`config.mk`:
```
export PLATFORM = ihp-sg13g2
export DESIGN_NAME = imem_boot_ctrl
export DESIGN_NICKNAME = d
export VERILOG_FILES = /design/src/rtl/imem_boot_ctrl.sv
export SDC_FILE = /design/constraint.sdc
export NUM_CORES = 1
export LEC_CHECK = 0
export ABC_AREA = 1
export BUFFER_PORTS_ARGS = -buffer_cell sg13g2_buf_2
export CORE_MARGIN = 18
export CORE_UTILIZATION = 40
export DETAILED_ROUTE_END_ITERATION = 7
export HOLD_SLACK_MARGIN = 0.12
export PLACE_DENSITY_LB_ADDON = 0.12
export SLEW_MARGIN = 20
export SYNTH_ARGS = -nofsm -noshare
export SYNTH_HDL_FRONTEND = slang
export SYNTH_SLANG_ARGS = --single-unit
export TNS_END_PERCENT = 20
```
`constraint.sdc`:
```
create_clock -name Clock -period 4.4 [get_ports Clock]
set_clock_uncertainty 0.05 [all_clocks]
set_input_delay 0.88 -clock Clock [delete_from_list [all_inputs] [get_ports Clock]]
set_output_delay 0.88 -clock Clock [all_outputs]
set_load 0.01 [all_outputs]
```
`src/rtl/imem_boot_ctrl.sv`:
```
`default_nettype none
// ============================================================================
// Module      : imem_boot_ctrl
// Description : Boot-time owner of the instruction memory. Receives a
//               length-prefixed, big-endian program over the UART byte
//               stream, writes it word by word into instruction memory, then
//               hands the read port to IF fetch and releases the CPU.
//               A Boot_Req pulse restarts the load from any state.
// Revision    : 1.0 - initial release
// ============================================================================
module imem_boot_ctrl #(
  parameter int          ADDR_W  = 12,
  parameter logic [31:0] PC_BASE = 32'h0000_3000,
  parameter int          TIMEOUT = 100000
) (
  input  logic              Clock,
  input  logic              Reset,
  input  logic              Boot_Req,
  input  logic              Rx_Valid,
  input  logic [7:0]        Rx_Data,
  input  logic [31:0]       Fetch_PC,
  output logic [ADDR_W-1:0] Mem_Addr,
  output logic [31:0]       Mem_WData,
  output logic              Mem_WE,
  output logic              Enable,
  output logic              Cpu_Reset,
  output logic              Load_Done,
  output logic              Load_Err,
  output logic [15:0]       Word_Cnt
);

  localparam int                 c_IDLE_W    = $clog2(TIMEOUT + 1);
  localparam logic [c_IDLE_W-1:0] c_IDLE_LAST = c_IDLE_W'(TIMEOUT - 1);
  // Largest legal program length in words (the full memory).
  localparam logic [16:0]        c_MAX_LEN   = 17'(2 ** ADDR_W);

  typedef enum logic [2:0] {
    S_LEN0 = 3'd0,
    S_LEN1 = 3'd1,
    S_DATA = 3'd2,
    S_RUN  = 3'd3,
    S_ERR  = 3'd4
  } state_t;

  state_t              r_state;
  state_t              w_next_state;
  logic [15:0]         r_len;
  logic [23:0]         r_asm;
  logic [31:0]         r_wdata;
  logic                r_wr_pend;
  logic [ADDR_W-1:0]   r_waddr;
  logic [15:0]         r_word_cnt;
  logic [1:0]          r_byte_idx;
  logic [c_IDLE_W-1:0] r_idle;
  logic                r_was_run;

  logic [15:0]         w_len_full;
  logic                w_idle_expire;
  logic [31:0]         w_pc_off;
  logic                w_unused_pc_bits;

  assign w_len_full       = {r_len[15:8], Rx_Data};
  assign w_idle_expire    = !Rx_Valid && (r_idle == c_IDLE_LAST);
  assign w_pc_off         = Fetch_PC - PC_BASE;
  assign w_unused_pc_bits = ^{w_pc_off[31:ADDR_W+2], w_pc_off[1:0]};

  // State register.
  always_ff @(posedge Clock or posedge Reset) begin
    if (Reset) begin
      r_state <= S_LEN0;
    end else begin
      r_state <= w_next_state;
    end
  end

  // Next-state decode and state-derived outputs.
  always_comb begin
    w_next_state = r_state;
    Enable       = 1'b0;
    Cpu_Reset    = 1'b1;
    Load_Err     = 1'b0;
    Load_Done    = 1'b0;
    Mem_Addr     = r_waddr;
    // A boot request in the write cycle kills the write.
    Mem_WE       = r_wr_pend && !Boot_Req;

    if (Boot_Req) begin
      w_next_state = S_LEN0;
    end else begin
      case (r_state)
        S_LEN0: if (Rx_Valid) w_next_state = S_LEN1;
        S_LEN1: begin
          if (Rx_Valid) begin
            if (w_len_full == 16'd0)                  w_next_state = S_RUN;
            else if ({1'b0, w_len_full} > c_MAX_LEN)  w_next_state = S_ERR;
            else                                      w_next_state = S_DATA;
          end else if (w_idle_expire) begin
            w_next_state = S_ERR;
          end
        end
        S_DATA: begin
          if ((r_word_cnt == r_len) && !r_wr_pend) w_next_state = S_RUN;
          else if (w_idle_expire)                  w_next_state = S_ERR;
        end
        default: w_next_state = r_state;
      endcase
    end

    if (r_state == S_RUN) begin
      Enable    = 1'b1;
      Cpu_Reset = 1'b0;
      Load_Done = !r_was_run;
      Mem_Addr  = w_pc_off[ADDR_W+1:2];
    end
    if (r_state == S_ERR) begin
      Load_Err = 1'b1;
    end
  end

  // Length capture, word assembly, write sequencing and idle timing.
  always_ff @(posedge Clock or posedge Reset) begin
    if (Reset) begin
      r_len      <= '0;
      r_asm      <= '0;
      r_wdata    <= '0;
      r_wr_pend  <= 1'b0;
      r_waddr    <= '0;
      r_word_cnt <= '0;
      r_byte_idx <= '0;
      r_idle     <= '0;
      r_was_run  <= 1'b0;
    end else begin
      r_was_run <= (r_state == S_RUN);
      if (Boot_Req) begin
        r_wr_pend  <= 1'b0;
        r_waddr    <= '0;
        r_word_cnt <= '0;
        r_byte_idx <= '0;
        r_idle     <= '0;
      end else begin
        // The write cycle ends on this edge: advance address and count.
        if (r_wr_pend) begin
          r_wr_pend  <= 1'b0;
          r_waddr    <= r_waddr + 1'b1;
          r_word_cnt <= r_word_cnt + 16'd1;
        end
        case (r_state)
          S_LEN0: begin
            r_idle <= '0;
            if (Rx_Valid) r_len[15:8] <= Rx_Data;
          end
          S_LEN1: begin
            if (Rx_Valid) begin
              r_len[7:0] <= Rx_Data;
              r_idle     <= '0;
              r_byte_idx <= '0;
            end else begin
              r_idle <= r_idle + 1'b1;
            end
          end
          S_DATA: begin
            if (Rx_Valid) begin
              r_idle     <= '0;
              r_byte_idx <= r_byte_idx + 2'd1;
              if (r_byte_idx == 2'd3) begin
                r_wdata   <= {r_asm, Rx_Data};
                r_wr_pend <= 1'b1;
              end else begin
                r_asm <= {r_asm[15:0], Rx_Data};
              end
            end else begin
              r_idle <= r_idle + 1'b1;
            end
          end
          default: r_idle <= '0;
        endcase
      end
    end
  end

  assign Mem_WData = r_wdata;
  assign Word_Cnt  = r_word_cnt;

endmodule
`default_nettype wire
```
== Word level (Yosys, flattened, before mapping) ==
Cells that the tools add are included.

* $lt $le $gt $ge: 1
* Bitwise gates (word level): 2
* Eq/ne operators: 10
* Add/sub/neg operators: 5
* Muxes and demuxes: 28
* Reductions and logical operators: 19

{| class="wikitable"
|+ Operator list
! kind !! count
|-
| $mux 17 || 3
|-
| $mux 12 || 3
|-
| $mux 16 || 2
|-
| $mux 3 || 7
|-
| $add 17x1->17 const B || 1
|-
| $eq 17x17->1 const B || 1
|-
| $add 16x1->16 const B || 1
|-
| $eq 16x16->1 || 1
|-
| $gt 16x13->1 const B || 1
|-
| $logic_not 16->1 || 1
|-
| $sub 14x14->14 const B || 1
|-
| $add 12x1->12 const B || 1
|-
| $ne 3x3->1 const B || 3
|-
| $pmux 3 s3 || 1
|-
| $reduce_and 3->1 || 3
|-
| $mux 1 || 8
|-
| $reduce_and 4->1 || 2
|-
| $eq 3x2->1 const B || 2
|-
| $mux 2 || 3
|-
| $logic_not 1->1 || 4
|-
| $pmux 2 s2 || 1
|-
| $reduce_bool 4->1 || 1
|-
| $eq 3x1->1 const B || 1
|-
| $eq 3x3->1 const B || 1
|-
| 9 further kinds || 12
|}

* Logic and storage cells: 76
* Input bits: 44
* Flip-flop bits (word level): 124

== Depth between registers and ports, before layout ==
Gate-level depths: netlist (run 1).

* Depth in word-level cells: 6
* Depth in mapped cells: 11
* Depth with buffers taken out: 11

== Worst setup path before layout (run 1) ==
OpenSTA, ideal clock, no wires.

* Path kind: input -> output
* From: in Boot_Req
* To: out Mem_WE
* Path slack: 2.195 ns
* Required time: 3.470 ns
* Stages on the path: 3
* Arrival: 1.275 ns
* Cell sequence: buf_1 -> buf_1 -> nor2_1

* Cells in the longest elaborated chain, start to end: 2

{| class="wikitable"
|+ RTL lines
! what !! line !! source
|-
| start: declaration || 18 || <nowiki>input logic Boot_Req,</nowiki>
|-
| $logic_not 1->1 || 85 || <nowiki>Mem_WE = r_wr_pend && !Boot_Req;</nowiki>
|-
| $logic_and 1x1->1 || 85 ||
|-
| end: declaration || 24 || <nowiki>output logic Mem_WE,</nowiki>
|}

Every way passes these cells.

== Worst setup path after layout (run 1) ==
* From: reg r_state[0]
* To: out Mem_Addr[0]

* Cells in the longest elaborated chain, start to end: 2

{| class="wikitable"
|+ RTL lines
! what !! line !! source
|-
| start: declaration || 45 || <nowiki>state_t r_state;</nowiki>
|-
| start signal: assignment || 72 || <nowiki>r_state <= w_next_state;</nowiki>
|-
| $eq 3x2->1 || 109 || <nowiki>if (r_state == S_RUN) begin</nowiki>
|-
| $mux 12 || 109 ||
|-
| end: declaration || 22 || <nowiki>output logic [ADDR_W-1:0] Mem_Addr,</nowiki>
|}

Every way passes these cells.

==> summary.md, run 1 <==
| Metric | Value |
|---|---|
| WL final | `19.0 mm` |
| Critical Path Source Type | `register` |
| Grt ovf | `0` |
| Comb pwr share | `8.3%` |
| Die width | `195 µm` |
| Worst-path fanout max | `7` |
| Setup TNS | `0 ns` |
| Pwr/cell area | `284 mW/mm²` |
| FP Rows | `41` |
| Hold Startpoint | `r_idle[0]` |
| WHS Path Cells | `1` |
| Max-Cap Viols | `0` |
| Largest net degree at the start of global routing | `17` |
| H-tree levels | `5` |
| Final-report hold violation count | `0` |
| HPWL after DPL | `14.5 mm` |
| Most common cell type on the critical path | `buf_1` |
| Share of layout cells above drive strength 1 | `19.0%` |
| Mapped Nets | `657` |
| Wire length of the first global-routing pass | `31.0 mm` |
| CTS Root Cell | `buf_8` |
| Slew @ Worst Pin | `0.358 ns` |
| Post-synthesis cell count | `613` |
| RR Endpoint | `Mem_WData[30]` |
| Number of global-route vias before repair | `4833` |
| Initial antenna violation count | `0` |
| Crit path max-delay cell type | `dfrbpq_1` |
| Max-fanout violation count | `1` |
| RePlAce Congestion | `0.507` |
| CP Cell Sequence | `inv_1, nor2_1, nand2_1, buf_1, buf_1, buf_1, buf_1, mux2_1, buf_2` |
| Failing checks | `fanout limit` |
| Worst setup EP type | `output pin` |
| Layout Utilization | `51.4%` |
| Yosys reg bits | `124` |
| CTS clk-pin slew, worst paths | `0.02 ns` |
| CTS Sinks | `124` |
| Vias | `4610` |
| HP Class | `reg2reg` |
| Pint | `2930 µW` |
| Layout area overhead | `24.6%` |
| NetSw | `666 µW` |
| Max-slew headroom | `85.7%` |
| Drt pass-1 iters | `4` |
| Final Cycle Share | `58.8%` |
| R2r setup slk | `2.43 ns` |
| Maximum buffer depth of the clock tree | `3` |
| Outcome | `complete, but fails checks` |
| CTS tree | `built` |
| GRT Util Overall | `6.87%` |
| Vias per cell | `5.91` |
| Drt wl/cell | `24.4 µm` |
| Critical path arrival | `1.66 ns` |
| Worst Hold End | `r_idle[0]` |
| Maximum VDD drop | `2.57 mV` |
| Post-Syn Area | `0.0102 mm²` |
| RSZ-0062 raised after global routing | `false` |
| Synth warn | `1` |
| CP peak stage delay | `0.22 ns` |
| Num CTS Buffers | `49` |
| N_taps | `0` |
| CTS Hold Bufs | `0` |
| Die area | `0.0382 mm²` |
| Worst-Skew Late Latency | `0.36 ns` |
| Worst EP required | `3.47 ns` |
| Synth cell types | `28` |
| Setup bufs post-CTS | `0` |
| Worst reg2reg path depth | `9` |
| Antenna diode count | `0` |
| Core ar. | `0.0246 mm²` |
| Sw frac | `18.5%` |
| Leakage power | `0.826 µW` |
| IO Count | `109` |
| Final max-slew violation count | `0` |
| Fmax achieved | `387 MHz` |
| Number of DRC markers in iteration 0 | `224` |
| Post-route ant nets | `0` |
| Seq pwr share | `50.1%` |
| Syn avg cell area | `16.6 µm²` |
| DRC Markers | `0` |
| Power share of the clock group | `41.6%` |
| Die Height | `195 µm` |
| Post-CTS Resized | `0` |
| Register area share after synthesis | `59.8%` |
| Final setup viols | `0` |
| Starting Density | `41.3%` |
| Crit path time final | `2.59 ns` |
| FF-to-FF Start | `r_state[1]` |
| Final net count | `822` |
| Critical path class | `reg2out` |
| IO Port Bufs | `88` |
==> routing by layer <==
metal | global-route usage, % | share of wire, % | vias up | wire length [µm]
Metal1 | - | - | 2453 | -
Metal2 | 17.1 | 54 | 2084 | 10300
Metal3 | 11.1 | 44 | 73 | 8390
Metal4 | 0 | 1.9 | 0 | 365
Metal5 | 0 | 0 | - | 0
==> cells in the mapped netlist (all sizes together) <==
cell type  instances  area (µm²)
buf               24         185
nand3b             1        12.7
xor2               1        14.5
nand2             74         544
a21oi             54         490
nand4              7        76.2
mux2              11         200
or2                1        9.07
xnor2              7         102
nor2              77         562
and2               3        27.2
o21ai             61         553
dfrbpq           124        6070
inv               83         452
nand3             14         127
nor4               9        98.0
a221oi             1        14.5
nand2b             5        50.8
nor3              44         435
nor2b              6        61.7
and3               2        25.4
a22oi              4        43.4
==> power by group through the flow <==
stage / Combinational (µW) / Clock (µW) / Sequential (µW)
detailed placement: 299 / 0 / 1820
floorplan: 209 / 0 / 1800
finish: 298 / 1500 / 1800
global route: 342 / 1570 / 1820
global placement: 291 / 0 / 1810
CTS: 301 / 1510 / 1810
==> registers in the layout (all words and copies together) (netlist names) <==
register / cells
Mem_WData: 32
r_asm: 24
r_idle: 17
Word_Cnt: 16
r_len: 16
r_waddr: 12
r_state: 3
r_byte_idx: 2
r_was_run: 1
r_wr_pend: 1
==> how the worst max path moves through the flow <==
stage / start / end / slack, ns
3_3_place_gp: Boot_Req / Mem_WData[28] / 1.84
5_1_grt: r_state[0] / Mem_Addr[1] / 1.59
6_report: r_state[0] / Mem_Addr[0] / 1.81
2_1_floorplan: Reset / Mem_WData[0] / 1.14
4_1_cts: r_state[0] / Mem_Addr[0] / 1.75
3_5_place_dp: Boot_Req / Mem_WData[30] / 1.81
==> logic make-up (layout without fill, tap and decap cells) <==
family	after synthesis	count (layout)	share of synthesized area [%]
AOI/OAI and AO/OA	120	120	10.8
muxes	11	11	1.96
xor gates and xnor gates	8	8	1.14
DFF	124	124	59.8
buffers and inverters	107	274	6.27
and+or+nand+nor	243	243	20.0
==> layout by cell type (no fill, tap or decap), types with 9 or more instances in the layout <==
cell,count
a21oi_1,54
buf_1,50
buf_16,16
buf_2,88
buf_8,33
dfrbpq_1,124
inv_1,87
mux2_1,11
nand2_1,72
nand3_1,14
nor2_1,76
nor3_1,39
nor4_1,9
o21ai_1,61
==> stage by stage <==
stage,area [µm²],total power (µW),cells,hold WS (ns),worst slack (ns)
finish,12700,3600,780,0.228,1.81
floorplan,10200,2010,613,0.209,1.14
detailed placement,11100,2120,727,0.222,1.81
global route,12700,3730,780,0.248,1.59
CTS,12700,3620,780,0.229,1.75
global placement,11100,2110,727,0.221,1.84
==> final cells by class <==
type / instances / area [µm²]
fillers: 1401 / 12000
flip-flops and latches: 124 / 6070
multi-input cells: 382 / 3450
clock buffers: 49 / 1500
repair buffers: 138 / 1160
inverters: 83 / 452
clock inverters: 4 / 21.8
==> worst max-delay path, delay by kind of cell (launching register included) <==
family / cells / cell delay [ns]
flops: 1 / 0.22
buf+inv: 6 / 0.66
simple gates: 2 / 0.25
mux: 1 / 0.16
Power figures use the tool's default switching activity.
==> run 2: changes to the inputs <==
- ABC_AREA: 1 -> 0
- clock period: 4.4 -> 2.5 ns (I/O delays scaled with it)
==> run 2 against run 1 <==
Net effect:
- the flow still finishes with violations (fanout limit)
- non-clock buffer count decreased by 4
- total power increased by 61%
- critical path depth decreased by 2
- area after synthesis increased by 0.98%
- via count decreased by 19%
- sequential power increased by 62%
- first-iteration DRC count decreased by 22%
- largest power group unchanged
- register-to-register slack got worse by 1.8 ns
- wire length decreased by 5.2%
- setup slack got worse by 1.4 ns
==> summary.md, run 2 <==
| Metric | Value |
|---|---|
| Post-synthesis cell count | `464 (-24%)` |
| Die Height | `196 µm (+0.40%)` |
| Area leader, netlist | `dfrbpq_1` |
| Initial antenna violation count | `0 (unchanged)` |
| Pwr/cell area | `459 mW/mm² (+62%)` |
| Worst-Skew Late Latency | `0.37 ns (about the same)` |
| Final setup viols | `0 (unchanged)` |
| Setup TNS | `0 ns (unchanged)` |
| Final net count | `664 (-19%)` |
| Failing checks | `fanout limit` |
| Area share of the largest cell type after synthesis | `59.2% (-0.58 points)` |
| N_taps | `0 (unchanged)` |
| CP Buf/Inv Count | `3 (-3)` |
| CTS Hold Bufs | `0 (unchanged)` |
| Final hold slack | `0.260 ns (+0.0320 ns)` |
| Grt ovf | `0 (unchanged)` |
| DRC Markers | `0 (unchanged)` |
| Final Cycle Share | `83.6%` |
| FP Rows | `42 (+2.4%)` |
| Starting Density | `40.4% (-0.83 points)` |
| Post-route ant nets | `0 (unchanged)` |
| Antenna diode count | `0 (unchanged)` |
| Top post-synthesis cells by count | `dfrbpq_1, mux2_1, nor2_1` |
| Final max-slew violation count | `0 (unchanged)` |
| Ys flop type | `dfrbpq_1` |
| Most common cell after layout, fill and taps aside | `dfrbpq_1` |
| GRT Util Overall | `6.47% (-0.40 points)` |
| CP peak stage delay | `0.34 ns (+0.12 ns)` |
| Core ar. | `0.0254 mm² (+3.1%)` |
| Drt pass-1 iters | `4 (unchanged)` |
| Critical Path Source Type | `register` |
| Max reg flops | `32 (unchanged)` |
| Worst setup EP type | `output pin` |
| HPWL after DPL | `13.4 mm (-7.8%)` |
| Number of DRC markers in iteration 0 | `174 (-22%)` |
| Outcome | `complete, but fails checks` |
| Vias per cell | `6.04 (+2.2%)` |
| Crit path time final | `2.09 ns` |
| CTS Sinks | `124 (unchanged)` |
| Critical path class | `reg2out` |
| Critical path arrival | `1.54 ns (-0.12 ns)` |
| Top post-synthesis cells by area | `dfrbpq_1, mux2_1, xnor2_1` |
| Maximum buffer depth of the clock tree | `3 (unchanged)` |
| Max-fanout violation count | `1 (unchanged)` |
| Vias | `3756 (-19%)` |
| HP Class | `reg2reg` |
| Crit path max-delay cell type | `nor2_1` |
| Max-Cap Viols | `0 (unchanged)` |
| IO Count | `109 (unchanged)` |
| Max-slew headroom | `77.3% (-8.4 points)` |
| Delay-heaviest family, CP | `simple AND/OR/NAND/NOR gates` |
| Share of layout cells above drive strength 1 | `23.3% (+4.3 points)` |
| H-tree levels | `5 (unchanged)` |
| Register area share after synthesis | `59.2% (-0.58 points)` |
| Mapped Nets | `508 (-23%)` |
| Synth warn | `1 (unchanged)` |
| Post-CTS Resized | `0 (unchanged)` |
| Top-count cell post-synth | `dfrbpq_1` |
| Final-report hold violation count | `0 (unchanged)` |
| CP Cell Sequence | `nand2_1, nor2_1, buf_2, buf_1, nor2_1, a21oi_1, buf_2` |
| Syn avg cell area | `22.1 µm² (+33%)` |
| Leakage power | `0.885 µW (+7.1%)` |
| CTS Root Cell | `buf_8` |
| WL final | `18.0 mm (-5.2%)` |
| RePlAce Congestion | `0.534 (+5.4%)` |
| Worst EP required | `1.95 ns (-1.52 ns)` |
| Synth cell types | `30 (+7.1%)` |
| Yosys reg bits | `124 (unchanged)` |
| PnR worst setup slack | `0.410 ns (-1.40 ns)` |
| Fill count | `1424 (+1.6%)` |
| CTS clk-pin slew, worst paths | `0.02 ns (about the same)` |
| Setup bufs post-CTS | `0 (unchanged)` |
| Post-Syn Area | `0.0103 mm² (+0.98%)` |
| Worst-path fanout max | `8 (+1)` |
| Slew @ Worst Pin | `0.569 ns (+0.211 ns)` |
| Die width | `196 µm (+0.40%)` |
| Num CTS Buffers | `49 (unchanged)` |
| Die area | `0.0385 mm² (+0.80%)` |
| Wire length of the first global-routing pass | `28.4 mm (-8.3%)` |
| Fmax achieved | `479 MHz` |
| CTS tree | `built` |
| Most frequent cells in the layout | `dfrbpq_1, buf_2, mux2_1` |
| DP Worst Slack | `0.471 ns (-1.34 ns)` |
| Drt wl/cell | `29.0 µm (+19%)` |
| Maximum VDD drop | `4.87 mV (+89%)` |
| Largest net degree at the start of global routing | `17 (unchanged)` |
| IO Port Bufs | `88 (unchanged)` |
| Number of global-route vias before repair | `4196 (-13%)` |
| RSZ-0062 raised after global routing | `false` |
| Layout area overhead | `23.1%` |
==> run 2: worst paths after layout <==
kind / from / to / slack (ns) / cells past startpoint
setup reg to reg: r_state[1] / Mem_WData[8] / 0.60 / 6
min in group asynchronous: Reset / r_state[1] / 0.45 / 3
setup / recovery: r_state[0] / Mem_Addr[11] / 0.41 / 7
hold / removal: r_idle[0] / r_idle[0] / 0.26 / 1
hold reg to reg: r_idle[0] / r_idle[0] / 0.26 / 1
max in group asynchronous: Reset / Mem_WData[17] / 1.36 / 5
==> run 2: cell type report <==
| cell class | count | area, µm² | share of cell area, % |
|---|---|---|---|
| multi-input combinational | 302 | 3830 | 30.4 |
| clock buffer | 49 | 1500 | 11.9 |
| sequential | 124 | 6070 | 48.1 |
| timing repair buffer | 134 | 1140 | 9.03 |
| inverter | 9 | 50.8 | 0.402 |
| clock inverter | 4 | 21.8 | 0.172 |
==> run 2: layer usage <==
layer | track usage, % | routed length, µm
Metal4 | 0 | 120
Metal5 | 0 | 0
Metal3 | 10.9 | 8410
Metal2 | 15.5 | 9480
==> run 2: report_power, final <==
part           switching, µW  total [µW]  internal [µW]
clock                    747        2650           1900
combinational            106         230            124
sequential              69.5        2920           2850
total                    923        5800           4870
==> run 2: through the flow <==
stage               instance area [µm²]  std cells  power, µW  utilization (%)
finish                            12600        622       5800             49.7
global route                      12600        622       5960             49.7
CTS                               12600        622       5830             49.7
detailed placement                11100        569       3170             43.7
global placement                  11100        569       3170             43.7
floorplan                         10300        464       3090                -
==> run 2: cells by family after synthesis <==
| group | synth area share (%) |
|---|---|
| xor gates and xnor gates | 8.77 |
| and+or+nand+nor | 12.2 |
| muxes | 14.5 |
| buffers and inverters | 3.41 |
| AOI/OAI and AO/OA | 1.91 |
| DFF | 59.2 |
==> run 3: changes to the inputs <==
- ABC_AREA: 0 -> 1
- clock period: 2.5 -> 1.9 ns (I/O delays scaled with it)
==> run 3 against run 2 <==
Net effect:
- setup slack got worse by 0.26 ns
- sequential power rose by 43%
- largest cell class unchanged
- highest routed layer unchanged
- critical endpoint is now Mem_Addr[1]
- the flow still finishes with violations (fanout limit)
- worst hold slack got worse by 0.035 ns
- core utilization rose by 1.9 points
- total power rose by 44%
==> summary.md, run 3 (synthesis results as in run 1) <==
| Metric | Value |
|---|---|
| CTS Root Cell | `buf_8` |
| Antenna diode count | `0 (unchanged)` |
| Most frequent cells in the layout | `dfrbpq_1, buf_2, inv_1` |
| Fmax achieved | `572 MHz` |
| Hold Startpoint | `Rx_Valid` |
| Starting Density | `41.3% (+0.83 points)` |
| Final-report hold violation count | `0 (unchanged)` |
| Maximum buffer depth of the clock tree | `3 (unchanged)` |
| Die area | `0.0382 mm² (-0.79%)` |
| Final hold slack | `0.225 ns (-0.0345 ns)` |
| Setup bufs post-CTS | `0 (unchanged)` |
| HP Class | `in2reg` |
| Failing checks | `fanout limit` |
| WL final | `19.2 mm (+6.5%)` |
| Crit path time final | `1.75 ns` |
| DRC Markers | `0 (unchanged)` |
| FP Rows | `41 (-2.4%)` |
| Number of DRC markers in iteration 0 | `195 (+12%)` |
| Vias per cell | `5.85 (-3.1%)` |
| Worst-path fanout max | `8 (unchanged)` |
| IO Port Bufs | `88 (unchanged)` |
| Core ar. | `0.0246 mm² (-3.0%)` |
| Maximum VDD drop | `15.5 mV (+220%)` |
| Max-slew headroom | `86.4% (+9.1 points)` |
| CTS tree | `built` |
| Setup TNS | `0 ns (unchanged)` |
| Number of global-route vias before repair | `4767 (+14%)` |
| Drt wl/cell | `24.3 µm (-16%)` |
| Power, Total | `8340 µW (+44%)` |
| Leakage power | `0.825 µW (-6.8%)` |
| GRT Util Overall | `6.93% (+0.46 points)` |
| Num CTS Buffers | `49 (unchanged)` |
| Critical path class | `reg2out` |
| Outcome | `complete, but fails checks` |
| Die width | `195 µm (-0.40%)` |
| CTS Sinks | `124 (unchanged)` |
| Largest net degree at the start of global routing | `17 (unchanged)` |
| RSZ-0062 raised after global routing | `false` |
| Most common cell after layout, fill and taps aside | `dfrbpq_1` |
| Max reg flops | `32 (unchanged)` |
| N_taps | `0 (unchanged)` |
| Final Cycle Share | `92.0%` |
| Crit. Startpoint | `r_state[0]` |
| Worst setup EP type | `output pin` |
| Layout Utilization | `51.7% (+1.9 points)` |
| HPWL after DPL | `14.5 mm (+8.3%)` |
| Pwr/cell area | `655 mW/mm² (+43%)` |
| IO Count | `109 (unchanged)` |
| Initial antenna violation count | `0 (unchanged)` |
| Die Height | `195 µm (-0.40%)` |
| Max-Cap Viols | `0 (unchanged)` |
| FF-to-FF Start | `r_state[1]` |
| Vias | `4610 (+23%)` |
| Final net count | `830 (+25%)` |
| Grt ovf | `0 (unchanged)` |
| Wire length of the first global-routing pass | `30.9 mm (+8.9%)` |
| CTS clk-pin slew, worst paths | `0.02 ns (about the same)` |
| Max-fanout violation count | `1 (unchanged)` |
| Post-route ant nets | `0 (unchanged)` |
| Critical Path Source Type | `register` |
| RePlAce Congestion | `0.498 (-6.8%)` |
| Layout area overhead | `25.3%` |
| Worst EP required | `1.47 ns (-0.48 ns)` |
| Drt pass-1 iters | `4 (unchanged)` |
| Worst-Skew Late Latency | `0.37 ns (about the same)` |
| Post-CTS Resized | `0 (unchanged)` |
| H-tree levels | `5 (unchanged)` |
| Final setup viols | `0 (unchanged)` |
| Final max-slew violation count | `0 (unchanged)` |
| CTS Hold Bufs | `0 (unchanged)` |
| Critical path arrival | `1.32 ns (-0.22 ns)` |
| Share of layout cells above drive strength 1 | `19.3% (-4.0 points)` |
| Slew @ Worst Pin | `0.340 ns (-0.229 ns)` |
-- run 3: per-layer routing --
layer   global-route usage [%]  routed length (µm)  part of all wire [%]
Metal2                    17.1               10300                    54
Metal3                    11.3                8610                    45
Metal4                       0                 267                   1.4
Metal5                       0                   0                     0
-- run 3: final cells by class --
class / instances / area, µm²
Fill cell: 1375 / 11900
Sequential cell: 124 / 6070
Multi-Input combinational cell: 382 / 3450
Clock buffer: 49 / 1500
Timing Repair Buffer: 146 / 1220
Inverter: 83 / 454
Clock inverter: 4 / 21.8
-- run 3: final timing paths --
kind | endpoint | slack (ns) | cells past startpoint
min in group asynchronous | r_idle[1] | 0.25 | 2
worst min-delay path | r_byte_idx[0] | 0.23 | 3
worst max-delay path | Mem_Addr[1] | 0.15 | 6
worst min register to register | r_idle[0] | 0.23 | 1
max in group asynchronous | r_idle[6] | 1.01 | 4
worst max register to register | Mem_WData[26] | 0.28 | 8
-- run 3: where the power goes --
group	internal (µW)	switching, µW	total (µW)
combinational	281	416	697
sequential	4020	162	4180
clock	2500	967	3460
-- run 3: metrics by stage --
stage | worst slack [ns] | cells | area [µm²]
finish | 0.152 | 788 | 12700
global route | 0.0583 | 788 | 12700
CTS | 0.0617 | 788 | 12700
detailed placement | 0.241 | 735 | 11200
global placement | 0.264 | 735 | 11200
floorplan | 0.175 | 613 | 10200
-- run 3: worst max-delay path: stages (launching register included) --
cell and delay, ns:
dfrbpq_1 0.22, inv_1 0.06, nor2_1 0.11, nand2_2 0.12
buf_1 0.18, mux2_1 0.17, buf_2 0.08
